[config.mk]
export PLATFORM = asap7
export DESIGN_NAME = crack_arbiter
export DESIGN_NICKNAME = d
export VERILOG_FILES = /design/src/rtl/crack_pkg.sv /design/src/rtl/prio_enc.sv /design/src/rtl/crack_arbiter.sv
export SDC_FILE = /design/constraint.sdc
export NUM_CORES = 1
export LEC_CHECK = 0
export ABC_AREA = 0
export BUFFER_PORTS_ARGS = -buffer_cell BUFx2_ASAP7_75t_R
export CAP_MARGIN = 10
export CORE_MARGIN = 1.2
export CORE_UTILIZATION = 47
export CORNER = TC
export DETAILED_ROUTE_END_ITERATION = 16
export PLACE_DENSITY = 0.79
export SLEW_MARGIN = 5
export SYNTH_ARGS = -nofsm -noshare
export SYNTH_HDL_FRONTEND = slang
export SYNTH_HIERARCHICAL = 1
export SYNTH_MINIMUM_KEEP_SIZE = 0
export SYNTH_SLANG_ARGS = --single-unit
[constraint.sdc]
# times in ps, capacitances in fF
create_clock -name clk -period 309 [get_ports clk]
set_input_delay 46.35 -clock clk [delete_from_list [all_inputs] [get_ports clk]]
set_output_delay 46.35 -clock clk [all_outputs]
set_load 0.5 [all_outputs]
[src/rtl/crack_pkg.sv]
// -----------------------------------------------------------------------------
// crack_pkg
//   Shared types and defaults for the RC4 crack-core collector.
//   - arb_state_t : arbiter FSM states
//   - KEY_W_DEF   : default secret-key width per cracking core
// -----------------------------------------------------------------------------
package crack_pkg;

  typedef enum logic [2:0] {
    IDLE   = 3'd0,
    LAUNCH = 3'd1,
    SEARCH = 3'd2,
    FOUND  = 3'd3,
    FAILED = 3'd4
  } arb_state_t;

  localparam int KEY_W_DEF = 24;

endpackage

[src/rtl/prio_enc.sv]
// -----------------------------------------------------------------------------
// prio_enc
//   Lowest-index-first priority encoder.
//   Ports:
//     req   in  N      request vector
//     valid out 1      at least one request bit set
//     idx   out IDX_W  index of the lowest set request bit (0 when none)
// -----------------------------------------------------------------------------
module prio_enc
  import crack_pkg::*;
#(
  parameter int N     = 4,
  parameter int IDX_W = (N > 1) ? $clog2(N) : 1
) (
  input  logic [N-1:0]     req,
  output logic             valid,
  output logic [IDX_W-1:0] idx
);

  // Scan from the top down so the lowest set bit is the last one written.
  always_comb begin
    valid = 1'b0;
    idx   = '0;
    for (int i = N - 1; i >= 0; i--) begin
      if (req[i]) begin
        valid = 1'b1;
        idx   = IDX_W'(i);
      end else begin
        valid = valid;
        idx   = idx;
      end
    end
  end

endmodule

[src/rtl/crack_arbiter.sv]
// -----------------------------------------------------------------------------
// crack_arbiter
//   Collector for NUM_CORES parallel RC4 cracking cores. Launches all cores
//   together, latches the first winning key, broadcasts a common stop and
//   reports result, winner index and search time. All outputs are registered.
//   Ports:
//     clk                in  1                 rising-edge clock
//     reset              in  1                 synchronous active-high reset
//     start              in  1                 pulse: begin / restart a search
//     core_success       in  NUM_CORES         per-core success level
//     core_total_failure in  NUM_CORES         per-core keyspace-exhausted level
//     core_key           in  NUM_CORES*KEY_W   core i key at [i*KEY_W +: KEY_W]
//     core_reset         out 1                 drives every core's reset_all
//     stop               out 1                 drives every core's stop
//     found              out 1                 search ended with a key
//     all_failed         out 1                 every core exhausted its keyspace
//     found_key          out KEY_W             latched winning key
//     winner_idx         out IDX_W             index of winning core
//     busy               out 1                 high in LAUNCH and SEARCH
//     cycles             out 32                cycles spent in SEARCH, saturating
// -----------------------------------------------------------------------------
module crack_arbiter
  import crack_pkg::*;
#(
  parameter int NUM_CORES  = 4,
  parameter int KEY_W      = KEY_W_DEF,
  parameter int LAUNCH_CYC = 4,
  localparam int IDX_W     = (NUM_CORES > 1) ? $clog2(NUM_CORES) : 1
) (
  input  logic                       clk,
  input  logic                       reset,
  input  logic                       start,
  input  logic [NUM_CORES-1:0]       core_success,
  input  logic [NUM_CORES-1:0]       core_total_failure,
  input  logic [NUM_CORES*KEY_W-1:0] core_key,
  output logic                       core_reset,
  output logic                       stop,
  output logic                       found,
  output logic                       all_failed,
  output logic [KEY_W-1:0]           found_key,
  output logic [IDX_W-1:0]           winner_idx,
  output logic                       busy,
  output logic [31:0]                cycles
);

  localparam int CNT_W = (LAUNCH_CYC > 1) ? $clog2(LAUNCH_CYC) : 1;

  arb_state_t           state_r, state_s;
  logic [CNT_W-1:0]     launch_cnt_r, launch_cnt_s;
  logic [31:0]          cycles_r, cycles_s;
  logic [NUM_CORES-1:0] fail_seen_r, fail_seen_s;
  logic [KEY_W-1:0]     found_key_r, found_key_s;
  logic [IDX_W-1:0]     winner_idx_r, winner_idx_s;
  logic                 found_r, found_s;
  logic                 all_failed_r, all_failed_s;
  logic                 core_reset_r, core_reset_s;
  logic                 stop_r, stop_s;
  logic                 busy_r, busy_s;

  logic                 win_valid_s;
  logic [IDX_W-1:0]     win_idx_s;
  logic [KEY_W-1:0]     win_key_s;
  logic                 fail_all_s;

  prio_enc #(
    .N     (NUM_CORES),
    .IDX_W (IDX_W)
  ) u_prio_enc (
    .req   (core_success),
    .valid (win_valid_s),
    .idx   (win_idx_s)
  );

  // Winning core's key and the "every core exhausted" condition for this cycle.
  always_comb begin
    win_key_s  = core_key[int'(win_idx_s) * KEY_W +: KEY_W];
    fail_all_s = &(fail_seen_r | core_total_failure);
  end

  // Next-state and next-output logic; start overrides every state.
  always_comb begin
    state_s      = state_r;
    launch_cnt_s = launch_cnt_r;
    cycles_s     = cycles_r;
    fail_seen_s  = fail_seen_r;
    found_key_s  = found_key_r;
    winner_idx_s = winner_idx_r;
    found_s      = found_r;
    all_failed_s = all_failed_r;
    core_reset_s = core_reset_r;
    stop_s       = stop_r;
    busy_s       = busy_r;

    if (start) begin
      // A start coinciding with a success is a restart; the success is dropped.
      state_s      = LAUNCH;
      launch_cnt_s = CNT_W'(LAUNCH_CYC - 1);
      cycles_s     = 32'd0;
      fail_seen_s  = '0;
      found_s      = 1'b0;
      all_failed_s = 1'b0;
      core_reset_s = 1'b1;
      stop_s       = 1'b0;
      busy_s       = 1'b1;
    end else begin
      case (state_r)
        IDLE: begin
          core_reset_s = 1'b1;
          stop_s       = 1'b1;
          busy_s       = 1'b0;
        end
        LAUNCH: begin
          // Core status is ignored here: it may be stale from a prior run.
          if (launch_cnt_r == '0) begin
            state_s      = SEARCH;
            core_reset_s = 1'b0;
          end else begin
            launch_cnt_s = launch_cnt_r - CNT_W'(1);
          end
        end
        SEARCH: begin
          if (cycles_r != 32'hFFFF_FFFF) begin
            cycles_s = cycles_r + 32'd1;
          end else begin
            cycles_s = cycles_r;
          end
          fail_seen_s = fail_seen_r | core_total_failure;
          // Success is checked first so it wins over a coincident last failure.
          if (win_valid_s) begin
            state_s      = FOUND;
            found_key_s  = win_key_s;
            winner_idx_s = win_idx_s;
            found_s      = 1'b1;
            stop_s       = 1'b1;
            busy_s       = 1'b0;
          end else if (fail_all_s) begin
            state_s      = FAILED;
            all_failed_s = 1'b1;
            stop_s       = 1'b1;
            busy_s       = 1'b0;
          end else begin
            state_s = SEARCH;
          end
        end
        FOUND: begin
          // Cores stay out of reset so their decrypted RAM can be inspected.
          core_reset_s = 1'b0;
          stop_s       = 1'b1;
          busy_s       = 1'b0;
        end
        FAILED: begin
          stop_s = 1'b1;
          busy_s = 1'b0;
        end
        default: begin
          state_s      = IDLE;
          core_reset_s = 1'b1;
          stop_s       = 1'b1;
          busy_s       = 1'b0;
        end
      endcase
    end
  end

  // State, counters and registered outputs; reset has priority over start.
  always_ff @(posedge clk) begin
    if (reset) begin
      state_r      <= IDLE;
      launch_cnt_r <= '0;
      cycles_r     <= 32'd0;
      fail_seen_r  <= '0;
      found_key_r  <= '0;
      winner_idx_r <= '0;
      found_r      <= 1'b0;
      all_failed_r <= 1'b0;
      core_reset_r <= 1'b1;
      stop_r       <= 1'b1;
      busy_r       <= 1'b0;
    end else begin
      state_r      <= state_s;
      launch_cnt_r <= launch_cnt_s;
      cycles_r     <= cycles_s;
      fail_seen_r  <= fail_seen_s;
      found_key_r  <= found_key_s;
      winner_idx_r <= winner_idx_s;
      found_r      <= found_s;
      all_failed_r <= all_failed_s;
      core_reset_r <= core_reset_s;
      stop_r       <= stop_s;
      busy_r       <= busy_s;
    end
  end

  assign core_reset = core_reset_r;
  assign stop       = stop_r;
  assign found      = found_r;
  assign all_failed = all_failed_r;
  assign found_key  = found_key_r;
  assign winner_idx = winner_idx_r;
  assign busy       = busy_r;
  assign cycles     = cycles_r;

endmodule

# Yosys cells after proc, flatten, opt, wreduce, memory -nomap -nowiden
# Index checks and enable logic that the tools add are counted.
# totals
rom_bits,0
in_bits,107
register_bits,72
latchBits,0
n_memories,0
out_inout_bits,63
elab_cells,74
mem_bits_rw,0
# classes
n_bitwise,5
shifts,1
mul,1
eq_ne,11
magnitude_cmp,0
reduce_logical,16
div_mod_pow,0
n_mux,26
addsub,2
# ops
cell,count
indexed part select 96 x 8 -> 24 bit,1
"adder 32 x 1 -> 32 bit, second input constant",1
"!= test 32 bit, second input constant",1
2-to-1 mux 2 bit,7
AND reduction 2 bit,7
2-to-1 mux 1 bit,12
2-to-1 mux 3 bit,3
one-hot mux 3 bit (3 select lines),1
"== test 3 x 2 -> 1 bit, second input constant",2
"!= test 2 bit, second input constant",3
AND reduction 6 bit,1
"multiplier 2 x 2 -> 4 bit, second input constant",1
"!= test 4 x 3 -> 1 bit, second input constant",1
inverter 1 bit,4
bitwise OR 4 bit,1
one-hot mux 1 bit (2 select lines),2
AND reduction 4 bit,1
OR reduction 2 bit,2
"== test 3 x 1 -> 1 bit, second input constant",1
"== test 3 bit, second input constant",1
zero test 3 bit,1
"!= test 3 bit, second input constant",1
one-hot mux 1 bit (3 select lines),1
AND reduction 3 bit,1
5 further kinds,5

# Longest topological paths before layout
# Gate-level depths: netlist of run 1.
# depth
ltp_word,7
depth_mapped,10
mapped_depth_nobuf,8

# Hierarchy
# The synthesis of run 1 kept the hierarchy.
# by_module_without_submodules
mod,seq_area_each_um2,area_each_um2,n_inst,cells_each
crack_arbiter,20.995,62.548,1,550
prio_enc,0.000,0.554,1,6

# Least setup slack after synthesis of run 1
# OpenSTA, ideal clock, no wires.
# synth_timing
path_kind,register -> register
start,register cycles_r[2] (netlist: cycles[2])
end,register cycles_r[20] (netlist: cycles[20])
arrival_time_ps,304.1
path_buffers,1
stages_incl_launch_ff,8
setup_time_ps,20.2
required_time_ps,288.8
setup_slack_ps,-15.3
path_cell_list,DFFHQNx1 -> OR4x1 -> OR5x1 -> BUFx6f -> OR3x2 -> OR3x1 -> OAI21x1 -> OA211x2
# synth_between
elab_chain_cells,2
# synth_lines
item,line_no,source
"start, declared",crack_arbiter.sv:50,"logic [31:0] cycles_r, cycles_s;"
"start signal, assigned",crack_arbiter.sv:182,cycles_r <= cycles_s;
branches (longest 2 deep; another with adder 32 x 1 -> 32 bit),n/a,
# Several ways; the timed one is not identified.
# A chain may end at the register's enable or synchronous reset.

# Worst setup path in the final report of run 1
# layout_timing
start,register cycles_r[3] (netlist: cycles[3])
end,register cycles_r[20] (netlist: cycles[20])
# The elaborated chain is that of the path after synthesis.

==> results.txt, run 1 <==
----------------------------------------------------
[Outcome]
  Run status ... completed

[STA]
  Share of the cycle needed by the critical path after routing ... 98.4%
  Final-report max-slew violation count ... 0
  Min cycle time layout ... 304 ps
  Worst slew pin tran ... 102 ps
  Hold slack ... 13.5 ps
  Setup clock skew after layout ... 3.36 ps
  Post-Route Setup TNS ... 0 ps
  Endpoints failing setup ... 0
  Endpoints failing hold ... 0
  Fmax achieved ... 3290 MHz
  Tightest slew margin relative to the limit ... 68.1%
  RSZ-0062 raised after global routing ... false

[Logic synthesis]
  Async SR Flop Fraction ... 0%
  Count of warnings emitted by yosys ... 33
  Post-synthesis net count ... 663
  Distinct cell type count of the synthesized netlist ... 29
  Register bit total from synthesis ... 72
  Per-instance average area after synthesis ... 0.113 sq um
  Portion of the post-synthesis area used by sequential elements ... 33.3%
  Synth Flop Type ... DFFHQNx1
  Gate count after technology mapping ... 556
  Post-synthesis cell area ... 63.1 sq um

[Pwr]
  Share of power burned in registers ... 52.1%
  Maximum ir drop on the vdd rail ... 0.00244 V
  Reported net switching power ... 0.130 mW
  Share of total power in combinational logic ... 16.5%
  Relative contribution of the clock network to total power ... 31.4%
  Power per Cell Area ... 6490 mW/mm^2
  Internal power component ... 0.408 mW
  Switching part of the total power ... 24.1%
  Reported leakage power ... 87.4 nW
  Power after layout ... 0.538 mW

[Placement]
  Port-buffer cells ... 169
  Hpwl dp ... 1270 um
  Number of cells in the design after placement ... 834
  Routability congestion estimate ... 0.550

[Die]
  Number of ports placed on the die boundary ... 170
  Total number of placement rows ... 42
  Die W ... 14.0 um
  Total Die Area ... 196 sq um
  Effective utilization at floorplan ... 48.4%
  Die extent in y ... 14.0 um
  Std-Cell Core Area ... 130 sq um

[Final layout]
  Final-stage net count ... 874
  Non-filler cells in the finished layout ... 853
  Area occupied by registers ... 21.0 sq um
  Share of post-route cells with drive strength above 1 ... 49.8%
  Fill cells ... 708
  Commonest non-fill, non-tap cell in the layout ... BUFx2
  Area added between synthesis and finish ... 31.4%
  Most frequent cells in the layout ... BUFx2, INVx1, DFFHQNx1
  Area used by multi-input combinational logic ... 35.3 sq um
  N_diodes ... 0

[Detailed routing]
  Number of DRC markers after the initial detailed-route iteration ... 81
  Drc violations ... 0
  WL/cell ... 1.80 um
  Wire length after detailed routing ... 1540 um
  Drt pass-1 iters ... 4
  Via count normalized by instance count ... 6.52
  Number of nets with antenna violations after routing ... 0
  Via Count ... 5563

[Hold path]
  Kind of path behind the tightest hold check ... in -> reg

[Global route]
  Congestion Overflow GR ... 0
  Overall routing resource usage ... 9.53%
  Global-route wire length before repair ... 2430 um
  Maximum number of pins on one net before global-route repair ... 45
  Via count of the first global-routing pass ... 5352

[Setup path]
  Required @ worst endpoint ... 359 ps
  Maximum fanout along the worst path ... 4
  Type of element launching the critical path ... flop
  Kind of critical path ... reg -> reg
  Capturing element type of the critical path ... flop
  Worst EP arrival ... 354 ps

[CTS]
  CTS tree ... done
  Buffers from clock root to sink, at most ... 2
  CTS root buf ... BUFx4
  H-tree Lvls ... 3
  Clock sink total ... 72
  Skew-Pair Late Insertion Delay ... 62 ps
  CTS clk-pin slew, worst paths ... 21 ps
  Number of clock buffers inserted by TritonCTS ... 9

[Job]
  Reported max-cap violation count ... 0

----------------------------------------------------
[registers in the layout, summed over array words and instances, names as in the netlist]
register	flops
found	1
busy	1
winner_idx	2
launch_cnt_r	2
found_key	24
fail_seen_r	4
core_reset	1
all_failed	1
state_r	3
stop	1
cycles	32
[stage by stage]
stage,setup WS [ps],cell area (sq um),utilization [%]
after detailed placement,-7.51,80.8,61.9
final,4.86,82.9,63.6
after global routing,0.0149,82.9,63.6
after global placement,-3.85,80.8,61.9
after floorplan,-13.1,63.1,-
after CTS,4.16,82.4,63.1
[cell families (layout without fill, tap and decap cells)]
kind of cell	count (synthesis)	after routing	share of synthesized area (%)
simple gates	189	189	27.8
compound gates	144	144	24.0
buf+inv	136	349	11.1
flops	72	72	33.3
xor+xnor	15	15	3.86
[path summary, 6_finish.rpt]
check | startpoint | to | slack [ps] | cells after the start
setup / recovery | cycles[3] | cycles[20] | 5 | 6
hold / removal | reset | launch_cnt_r[1] | 13 | 3
setup reg to reg | cycles[3] | cycles[20] | 5 | 6
hold reg to reg | stop | stop | 66 | 2
[power groups by stage]
stage / Combinational [mW] / Sequential [mW] / Clock (mW)
2_1_floorplan: 0.0563 / 0.292 / 0
3_5_place_dp: 0.0888 / 0.292 / 0
3_3_place_gp: 0.0876 / 0.292 / 0
6_report: 0.0889 / 0.281 / 0.169
5_1_grt: 0.0934 / 0.280 / 0.179
4_1_cts: 0.0891 / 0.281 / 0.172
[per-layer routing]
metal | part of all wire (%) | global-route usage, % | wire (um)
M2 | 35 | 18.7 | 541
M3 | 46 | 18.5 | 702
M4 | 14 | 5.74 | 215
M5 | 5.1 | 3.89 | 79
M6 | 0 | 0 | 0
M7 | 0 | 0 | 0
[cell type report]
| cell class | instances | area share [%] |
|---|---|---|
| clock buffers | 13 | 1.72 |
| repair buffers | 233 | 22.0 |
| multi-input cells | 348 | 42.6 |
| well taps | 84 | 2.95 |
| inverters | 103 | 5.43 |
| flip-flops and latches | 72 | 25.3 |
[critical path: stages, from the launching register on]
cell and delay [ps]:
DFFHQNx1 55, OR4x1 50, OR5x1 54, OR3x2 44
OR3x1 44, OAI21x1 15, OA211x2 28
[repair_timing]
item | 4_1_cts | 5_1_grt
setup buffers | 0 | 5
pin swaps | 1 | 4
hold endpoints to repair | 1 | 0
gates cloned | 0 | 0
gates resized for setup | 3 | 2
hold buffers | 1 | 0
endpoints found under the setup margin | 2 | 7
[cells in the mapped netlist, types with 2 or more instances]
| master | number | area, sq um |
|---|---|---|
| AND2x2 | 43 | 3.76 |
| AND3x1 | 45 | 3.94 |
| AO21x1 | 46 | 4.02 |
| AOI21x1 | 2 | 0.233 |
| BUFx2 | 29 | 2.11 |
| BUFx3 | 3 | 0.262 |
| DFFHQNx1 | 72 | 21.0 |
| INVx1 | 103 | 4.51 |
| NAND2x1 | 32 | 2.80 |
| NOR2x1 | 13 | 1.14 |
| NOR3x1 | 3 | 0.481 |
| OA211x2 | 43 | 5.02 |
| OA21x2 | 26 | 2.65 |
| OAI21x1 | 24 | 2.80 |
| OR2x2 | 4 | 0.350 |
| OR3x1 | 11 | 0.962 |
| OR4x1 | 23 | 2.35 |
| OR5x1 | 10 | 1.17 |
| XNOR2x1 | 2 | 0.350 |
| XNOR2x2 | 13 | 2.08 |
(Power assumes the default switching activity.)
==> inputs of run 2 (changes only) <==
--- a/config.mk
+++ b/config.mk
@@ -13,6 +13,7 @@
 export CORNER = TC
 export DETAILED_ROUTE_END_ITERATION = 16
 export PLACE_DENSITY = 0.79
+export SETUP_SLACK_MARGIN = 30.0
 export SLEW_MARGIN = 5
 export SYNTH_ARGS = -nofsm -noshare
 export SYNTH_HDL_FRONTEND = slang
==> run 2 against run 1 <==
Maximum frequency hardly changed. Utilization rose by 1.9 points. Non-clock buffer count increased by 10. Via count up 0.41%. Register-to-register slack barely moved. Combinational power up 2%. Cell count up 1.5%. Flip-flop and latch count is the same. Total power increased by 17%. Sequential share of layout area shrank 0.74 points.
==> results.txt, run 2 (same netlist as run 1, synthesis figures left out) <==
----------------------------------------------------
[Outcome]
  Run status ... completed

[CTS]
  CTS clk-pin slew, worst paths ... 23 ps (+2 ps)
  Buffers from clock root to sink, at most ... 2 (unchanged)
  Clock sink total ... 72 (unchanged)
  Number of clock buffers inserted by TritonCTS ... 9 (unchanged)
  Skew-Pair Late Insertion Delay ... 64 ps (+2 ps)
  H-tree Lvls ... 3 (unchanged)
  CTS root buf ... BUFx4
  CTS tree ... done

[Final layout]
  Post-route cell area ... 85.4 sq um (+3.0%)
  Commonest non-fill, non-tap cell in the layout ... BUFx2
  Final core utilization ... 65.5% (+1.9 points)
  Non-filler cells in the finished layout ... 866 (+1.5%)
  Share of post-route cells with drive strength above 1 ... 51.3% (+1.5 points)
  Area added between synthesis and finish ... 35.4%
  Final-stage net count ... 884 (+1.1%)
  Most frequent cells in the layout ... BUFx2, INVx1, DFFHQNx1
  Largest register FFs ... 32 (unchanged)
  N_diodes ... 0 (unchanged)

[STA]
  Share of the cycle needed by the critical path after routing ... 98.3% (about the same)
  Setup clock skew after layout ... 4.24 ps (+0.877 ps)
  Min cycle time layout ... 304 ps (-0.269 ps)
  Fmax achieved ... 3290 MHz (about the same)
  RSZ-0062 raised after global routing ... true
  Final-report max-slew violation count ... 0 (unchanged)
  Worst slew pin tran ... 88.7 ps (-13.2 ps)
  Endpoints failing setup ... 0 (unchanged)
  Tightest slew margin relative to the limit ... 72.3% (+4.1 points)
  Endpoints failing hold ... 0 (unchanged)

[Global route]
  Overall routing resource usage ... 9.70% (+0.17 points)
  Maximum number of pins on one net before global-route repair ... 38 (-16%)
  Congestion Overflow GR ... 0 (unchanged)
  Via count of the first global-routing pass ... 5446 (+1.8%)
  Global-route wire length before repair ... 2490 um (+2.7%)

[Pwr]
  Reported leakage power ... 92.4 nW (+5.7%)
  Maximum ir drop on the vdd rail ... 0.00282 V (+16%)
  Power per Cell Area ... 7360 mW/mm^2 (+13%)
  Power after layout ... 0.628 mW (+17%)

[Placement]
  Number of cells in the design after placement ... 834 (unchanged)
  Hpwl dp ... 1280 um (+0.54%)
  Routability congestion estimate ... 0.530 (-3.6%)
  Port-buffer cells ... 169 (unchanged)
  Total placed instance area ... 81.1 sq um (+0.34%)

[Setup path]
  Crit Reg-Reg Endpoint ... cycles[20]
  Type of element launching the critical path ... flop
  Required @ worst endpoint ... 361 ps (+2 ps)
  Worst EP arrival ... 356 ps (+2 ps)
  R2r setup slk ... 5 ps (about the same)
  Capturing element type of the critical path ... flop
  Kind of critical path ... reg -> reg
  Count of cells along the worst register-to-register path ... 6 (unchanged)
  Maximum fanout along the worst path ... 4 (unchanged)
  Worst R2R Start ... cycles[3]

[Detailed routing]
  Drc violations ... 0 (unchanged)
  Number of nets with antenna violations after routing ... 0 (unchanged)
  Number of DRC markers after the initial detailed-route iteration ... 81 (unchanged)
  Wire length after detailed routing ... 1570 um (+1.9%)
  WL/cell ... 1.81 um (+0.42%)
  M2 wire length ... 552 um (+2.0%)
  Drt pass-1 iters ... 3 (-1)
  M4 wire length ... 231 um (+7.4%)
  Via Count ... 5586 (+0.41%)
  Via count normalized by instance count ... 6.45 (-1.1%)
  M3 wire length ... 713 um (+1.6%)

[Die]
  Std-Cell Core Area ... 130 sq um (unchanged)
  Total number of placement rows ... 42 (unchanged)
  Die W ... 14.0 um (unchanged)
  Die extent in y ... 14.0 um (unchanged)
  Total Die Area ... 196 sq um (unchanged)
  Number of ports placed on the die boundary ... 170 (unchanged)
  Effective utilization at floorplan ... 48.4% (unchanged)

[Hold path]
  Kind of path behind the tightest hold check ... in -> reg
  Hold Path Origin ... reset
  Hold EP ... launch_cnt_r[1]
  Worst hold stages ... 3 (unchanged)

[Job]
  Reported max-cap violation count ... 0 (unchanged)

----------------------------------------------------
## run 2: worst max-delay path, stage by stage (launching register included)
cell	delay [ps]
DFFHQNx1	56
OR4x1	49
OR5x1	54
OR3x2	45
OR3x1	45
OAI21x1	16
OA211x2	28
## run 2: area by class of cell
type	count	area, sq um
clock buffer	15	2.43
fill	703	45.0
clock inverter	1	0.0729
sequential	72	21.0
inverter	103	4.53
timing repair buffer	243	19.4
multi-input combinational	348	35.5
tap	84	2.45
## run 2: metrics by stage
step	setup WS, ps	hold slack [ps]	TNS (ps)
5_1_grt	-0.0606	11.0	-0.0606
3_3_place_gp	0.577	63.9	0
3_5_place_dp	-3.28	65.8	-3.28
2_1_floorplan	-13.1	41.1	-30.9
6_report	5.13	11.7	0
4_1_cts	7.57	10.7	0
## run 2: per-layer routing
layer  GRT usage (%)  share of wire (%)  vias up
M7                 0                  0        -
M6                 0                  0        0
M5              3.72                4.6        0
M4              5.96                 15       75
M3              18.7                 45      353
M2              19.2                 35     2848
M1                 -                  -     2310
## run 2: power breakdown
part | switching, mW | internal (mW)
combinational | 0.0402 | 0.0501
sequential | 0.00199 | 0.278
clock | 0.101 | 0.156
total | 0.144 | 0.485
## run 2: worst max path at each step
stage,from,endpoint,depth (start not counted)
after floorplan,cycles[1],cycles[20],7
after global placement,cycles[15],cycles[31],6
after detailed placement,cycles[15],cycles[31],6
after CTS,cycles[3],cycles[20],6
after global routing,cycles[3],cycles[20],6
final,cycles[3],cycles[20],6
## run 2: repair_timing
item / 4_1_cts / 5_1_grt
setup buffers: 11 / 4
hold buffers: 1 / 0
pin swaps: 21 / 21
endpoints found under the hold margin: 1 / 0
setup endpoints to repair: 24 / 43
gates resized for setup: 1 / 7
==> inputs of run 3 (changes only) <==
--- a/config.mk
+++ b/config.mk
@@ -9,10 +9,11 @@
 export BUFFER_PORTS_ARGS = -buffer_cell BUFx2_ASAP7_75t_R
 export CAP_MARGIN = 10
 export CORE_MARGIN = 1.2
-export CORE_UTILIZATION = 47
+export CORE_UTILIZATION = 48
 export CORNER = TC
+export CTS_BUF_LIST = BUFx8_ASAP7_75t_R
 export DETAILED_ROUTE_END_ITERATION = 16
-export PLACE_DENSITY = 0.79
+export PLACE_DENSITY = 0.8
 export SETUP_SLACK_MARGIN = 30.0
 export SLEW_MARGIN = 5
 export SYNTH_ARGS = -nofsm -noshare
==> constraint.sdc (replaced) <==
# times in ps, capacitances in fF
create_clock -name clk -period 309 [get_ports clk]
set_input_delay 15.45 -clock clk [delete_from_list [all_inputs] [get_ports clk]]
set_output_delay 15.45 -clock clk [all_outputs]
set_load 0.5 [all_outputs]
==> run 3 against run 2 <==
Critical endpoint is now cycles[27]. Critical path depth up 2. Non-clock buffer count increased by 2. Worst hold slack lost 11 ps. Highest routed layer unchanged.
==> results.txt, run 3 (same netlist as run 1, synthesis figures left out) <==
----------------------------------------------------
[STA]
  Tightest slew margin relative to the limit ... 46.6% (-26 points)
  Fmax achieved ... 3310 MHz (+0.43%)
  Final WS setup ... 6.44 ps (+1.31 ps)
  Worst slew pin tran ... 171 ps (+82.1 ps)
  Endpoints failing hold ... 0 (unchanged)
  Min cycle time layout ... 303 ps (-1.31 ps)
  Setup clock skew after layout ... 2.80 ps (-1.44 ps)
  Share of the cycle needed by the critical path after routing ... 97.9% (-0.42 points)
  Final-report max-slew violation count ... 0 (unchanged)
  Endpoints failing setup ... 0 (unchanged)
  RSZ-0062 raised after global routing ... true

[CTS]
  CTS clk-pin slew, worst paths ... 15 ps (-8 ps)
  Skew-Pair Late Insertion Delay ... 53 ps (-11 ps)
  Buffers from clock root to sink, at most ... 2 (unchanged)
  CTS root buf ... BUFx8
  Clock sink total ... 72 (unchanged)
  CTS tree ... done
  H-tree Lvls ... 3 (unchanged)
  Number of clock buffers inserted by TritonCTS ... 9 (unchanged)

[Placement]
  Routability congestion estimate ... 0.551 (+3.8%)
  Hpwl dp ... 1260 um (-1.5%)
  Number of cells in the design after placement ... 829 (-0.60%)
  Minimum setup slack after placement ... 0.174 ps (+3.45 ps)
  Port-buffer cells ... 169 (unchanged)

[Pwr]
  Reported leakage power ... 90.7 nW (-1.8%)
  Switching part of the total power ... 24.0% (+1.1 points)
  Power per Cell Area ... 6900 mW/mm^2 (-6.2%)
  Share of power burned in registers ... 48.4% (+3.8 points)
  Share of total power in combinational logic ... 15.3% (+0.9 points)
  Reported net switching power ... 0.140 mW (-2.4%)
  Internal power component ... 0.444 mW (-8.4%)
  Relative contribution of the clock network to total power ... 36.3% (-4.7 points)
  Maximum ir drop on the vdd rail ... 0.00278 V (-1.5%)

[Die]
  Effective utilization at floorplan ... 50.0% (+1.6 points)
  Die extent in y ... 13.9 um (-0.87%)
  Die W ... 13.9 um (-0.87%)
  Std-Cell Core Area ... 126 sq um (-3.3%)
  Number of ports placed on the die boundary ... 170 (unchanged)
  Total number of placement rows ... 41 (-2.4%)
  Total Die Area ... 192 sq um (-1.7%)

[Final layout]
  Most frequent cells in the layout ... BUFx2, INVx1, DFFHQNx1
  Share of post-route cells with drive strength above 1 ... 51.2% (-0.065 points)
  Area added between synthesis and finish ... 34.2%
  Final-stage net count ... 886 (+0.23%)
  Largest register FFs ... 32 (unchanged)
  N_diodes ... 0 (unchanged)
  Fill cells ... 687 (-2.3%)
  Commonest non-fill, non-tap cell in the layout ... BUFx2
  Non-filler cells in the finished layout ... 865 (-0.12%)

[Setup path]
  Worst setup path endpoint ... cycles[27]
  R2r setup slk ... 6 ps (about the same)
  Slowest-stage cell, CP ... DFFHQNx1
  Worst R2R Start ... cycles[8]
  Count of cells along the worst register-to-register path ... 8 (+2)
  Delay of the slowest cell on the worst path ... 65 ps (+9 ps)
  Worst-path cell chain ... OR4x1, OR3x1, NOR3x1, BUFx3, NOR3x1, BUFx3, XNOR2x2, AND2x2
  Number of cells on the critical path ... 8 (+2)
  Crit Reg-Reg Endpoint ... cycles[27]
  Type of element launching the critical path ... flop
  Critical path launch point ... cycles[8]
  Category of cells accounting for the largest share of critical-path delay ... simple AND/OR/NAND/NOR gates
  Kind of critical path ... reg -> reg
  Capturing element type of the critical path ... flop
  Maximum fanout along the worst path ... 6 (+2)
  Required @ worst endpoint ... 350 ps (-11 ps)
  Worst EP arrival ... 344 ps (-12 ps)
  Buffers and inverters on the worst path ... 2 (+2)

[Detailed routing]
  Number of nets with antenna violations after routing ... 0 (unchanged)
  Via Count ... 5712 (+2.3%)
  Drt pass-1 iters ... 4 (+1)
  Number of DRC markers after the initial detailed-route iteration ... 102 (+26%)
  Drc violations ... 0 (unchanged)
  Via count normalized by instance count ... 6.60 (+2.4%)
  WL/cell ... 1.83 um (+1.1%)
  Wire length after detailed routing ... 1580 um (+0.96%)

[Outcome]
  Run status ... completed

[Global route]
  Congestion Overflow GR ... 0 (unchanged)
  Maximum number of pins on one net before global-route repair ... 63 (+66%)
  Via count of the first global-routing pass ... 5539 (+1.7%)
  Global-route wire length before repair ... 2510 um (+0.60%)
  Overall routing resource usage ... 9.82% (+0.12 points)

[Job]
  Reported max-cap violation count ... 0 (unchanged)

[Hold path]
  Kind of path behind the tightest hold check ... in -> reg

----------------------------------------------------
[run 3: repair_timing]
item,CTS,global route
hold buffers,4,0
endpoints found under the hold margin,4,0
resized for setup,5,3
endpoints found under the setup margin,45,35
setup buffers,8,9
pin swaps,24,18
[run 3: cell type report]
class / instances / area (sq um) / area share [%]
clock buffers: 10 / 1.75 / 2.07
inverters: 103 / 4.53 / 5.36
flip-flops and latches: 72 / 21.0 / 24.8
well taps: 82 / 2.39 / 2.82
multi-input cells: 348 / 35.5 / 41.9
clock inverters: 5 / 0.292 / 0.344
repair buffers: 245 / 19.2 / 22.7
[run 3: worst min-delay path by stage]
stage	startpoint	cells past startpoint	slack, ps	endpoint
finish	core_total_failure[0]	4	1	fail_seen_r[0]
global route	core_total_failure[1]	4	0.7	fail_seen_r[1]
CTS	core_total_failure[2]	4	0.01	fail_seen_r[2]
detailed placement	reset	2	34	launch_cnt_r[1]
global placement	reset	2	33	launch_cnt_r[1]
floorplan	reset	1	10	launch_cnt_r[1]
[run 3: through the flow]
step	setup TNS (ps)	utilization (%)	hold slack [ps]	power [mW]	area, sq um
finish	0	67.1	1.07	0.584	84.7
global route	-0.966	67.1	0.717	0.600	84.7
CTS	0	66.4	0.0114	0.586	83.7
detailed placement	0	63.8	34.2	0.380	80.5
global placement	0	63.8	33.4	0.379	80.5
floorplan	-30.9	-	10.2	0.348	63.4
[run 3: worst reg2reg max path, delay by kind of cell, from the launching register on]
kind | cells | stage delay [ps]
and+or+nand+nor | 5 | 150
DFF | 1 | 65
buffers and inverters | 2 | 49
xor gates and xnor gates | 1 | 27
[run 3: power groups by stage]
stage          clock [mW]  sequential [mW]  combinational, mW
3_3_place_gp            0            0.292             0.0868
6_report            0.212            0.283             0.0893
3_5_place_dp            0            0.292             0.0878
4_1_cts             0.214            0.283             0.0890
5_1_grt             0.223            0.283             0.0940
2_1_floorplan           0            0.292             0.0563
[run 3: metal layers]
| metal | share of wire [%] | wire length, um | GRT usage [%] | up-vias |
|---|---|---|---|---|
| M6 | 0 | 0 | 0 | 0 |
| M4 | 14 | 221 | 5.49 | 81 |
| M2 | 35 | 561 | 19.6 | 2913 |
| M7 | 0 | 0 | 0 | - |
| M3 | 46 | 728 | 19.3 | 407 |
| M5 | 4.5 | 72 | 3.90 | 0 |
| M1 | - | - | - | 2311 |
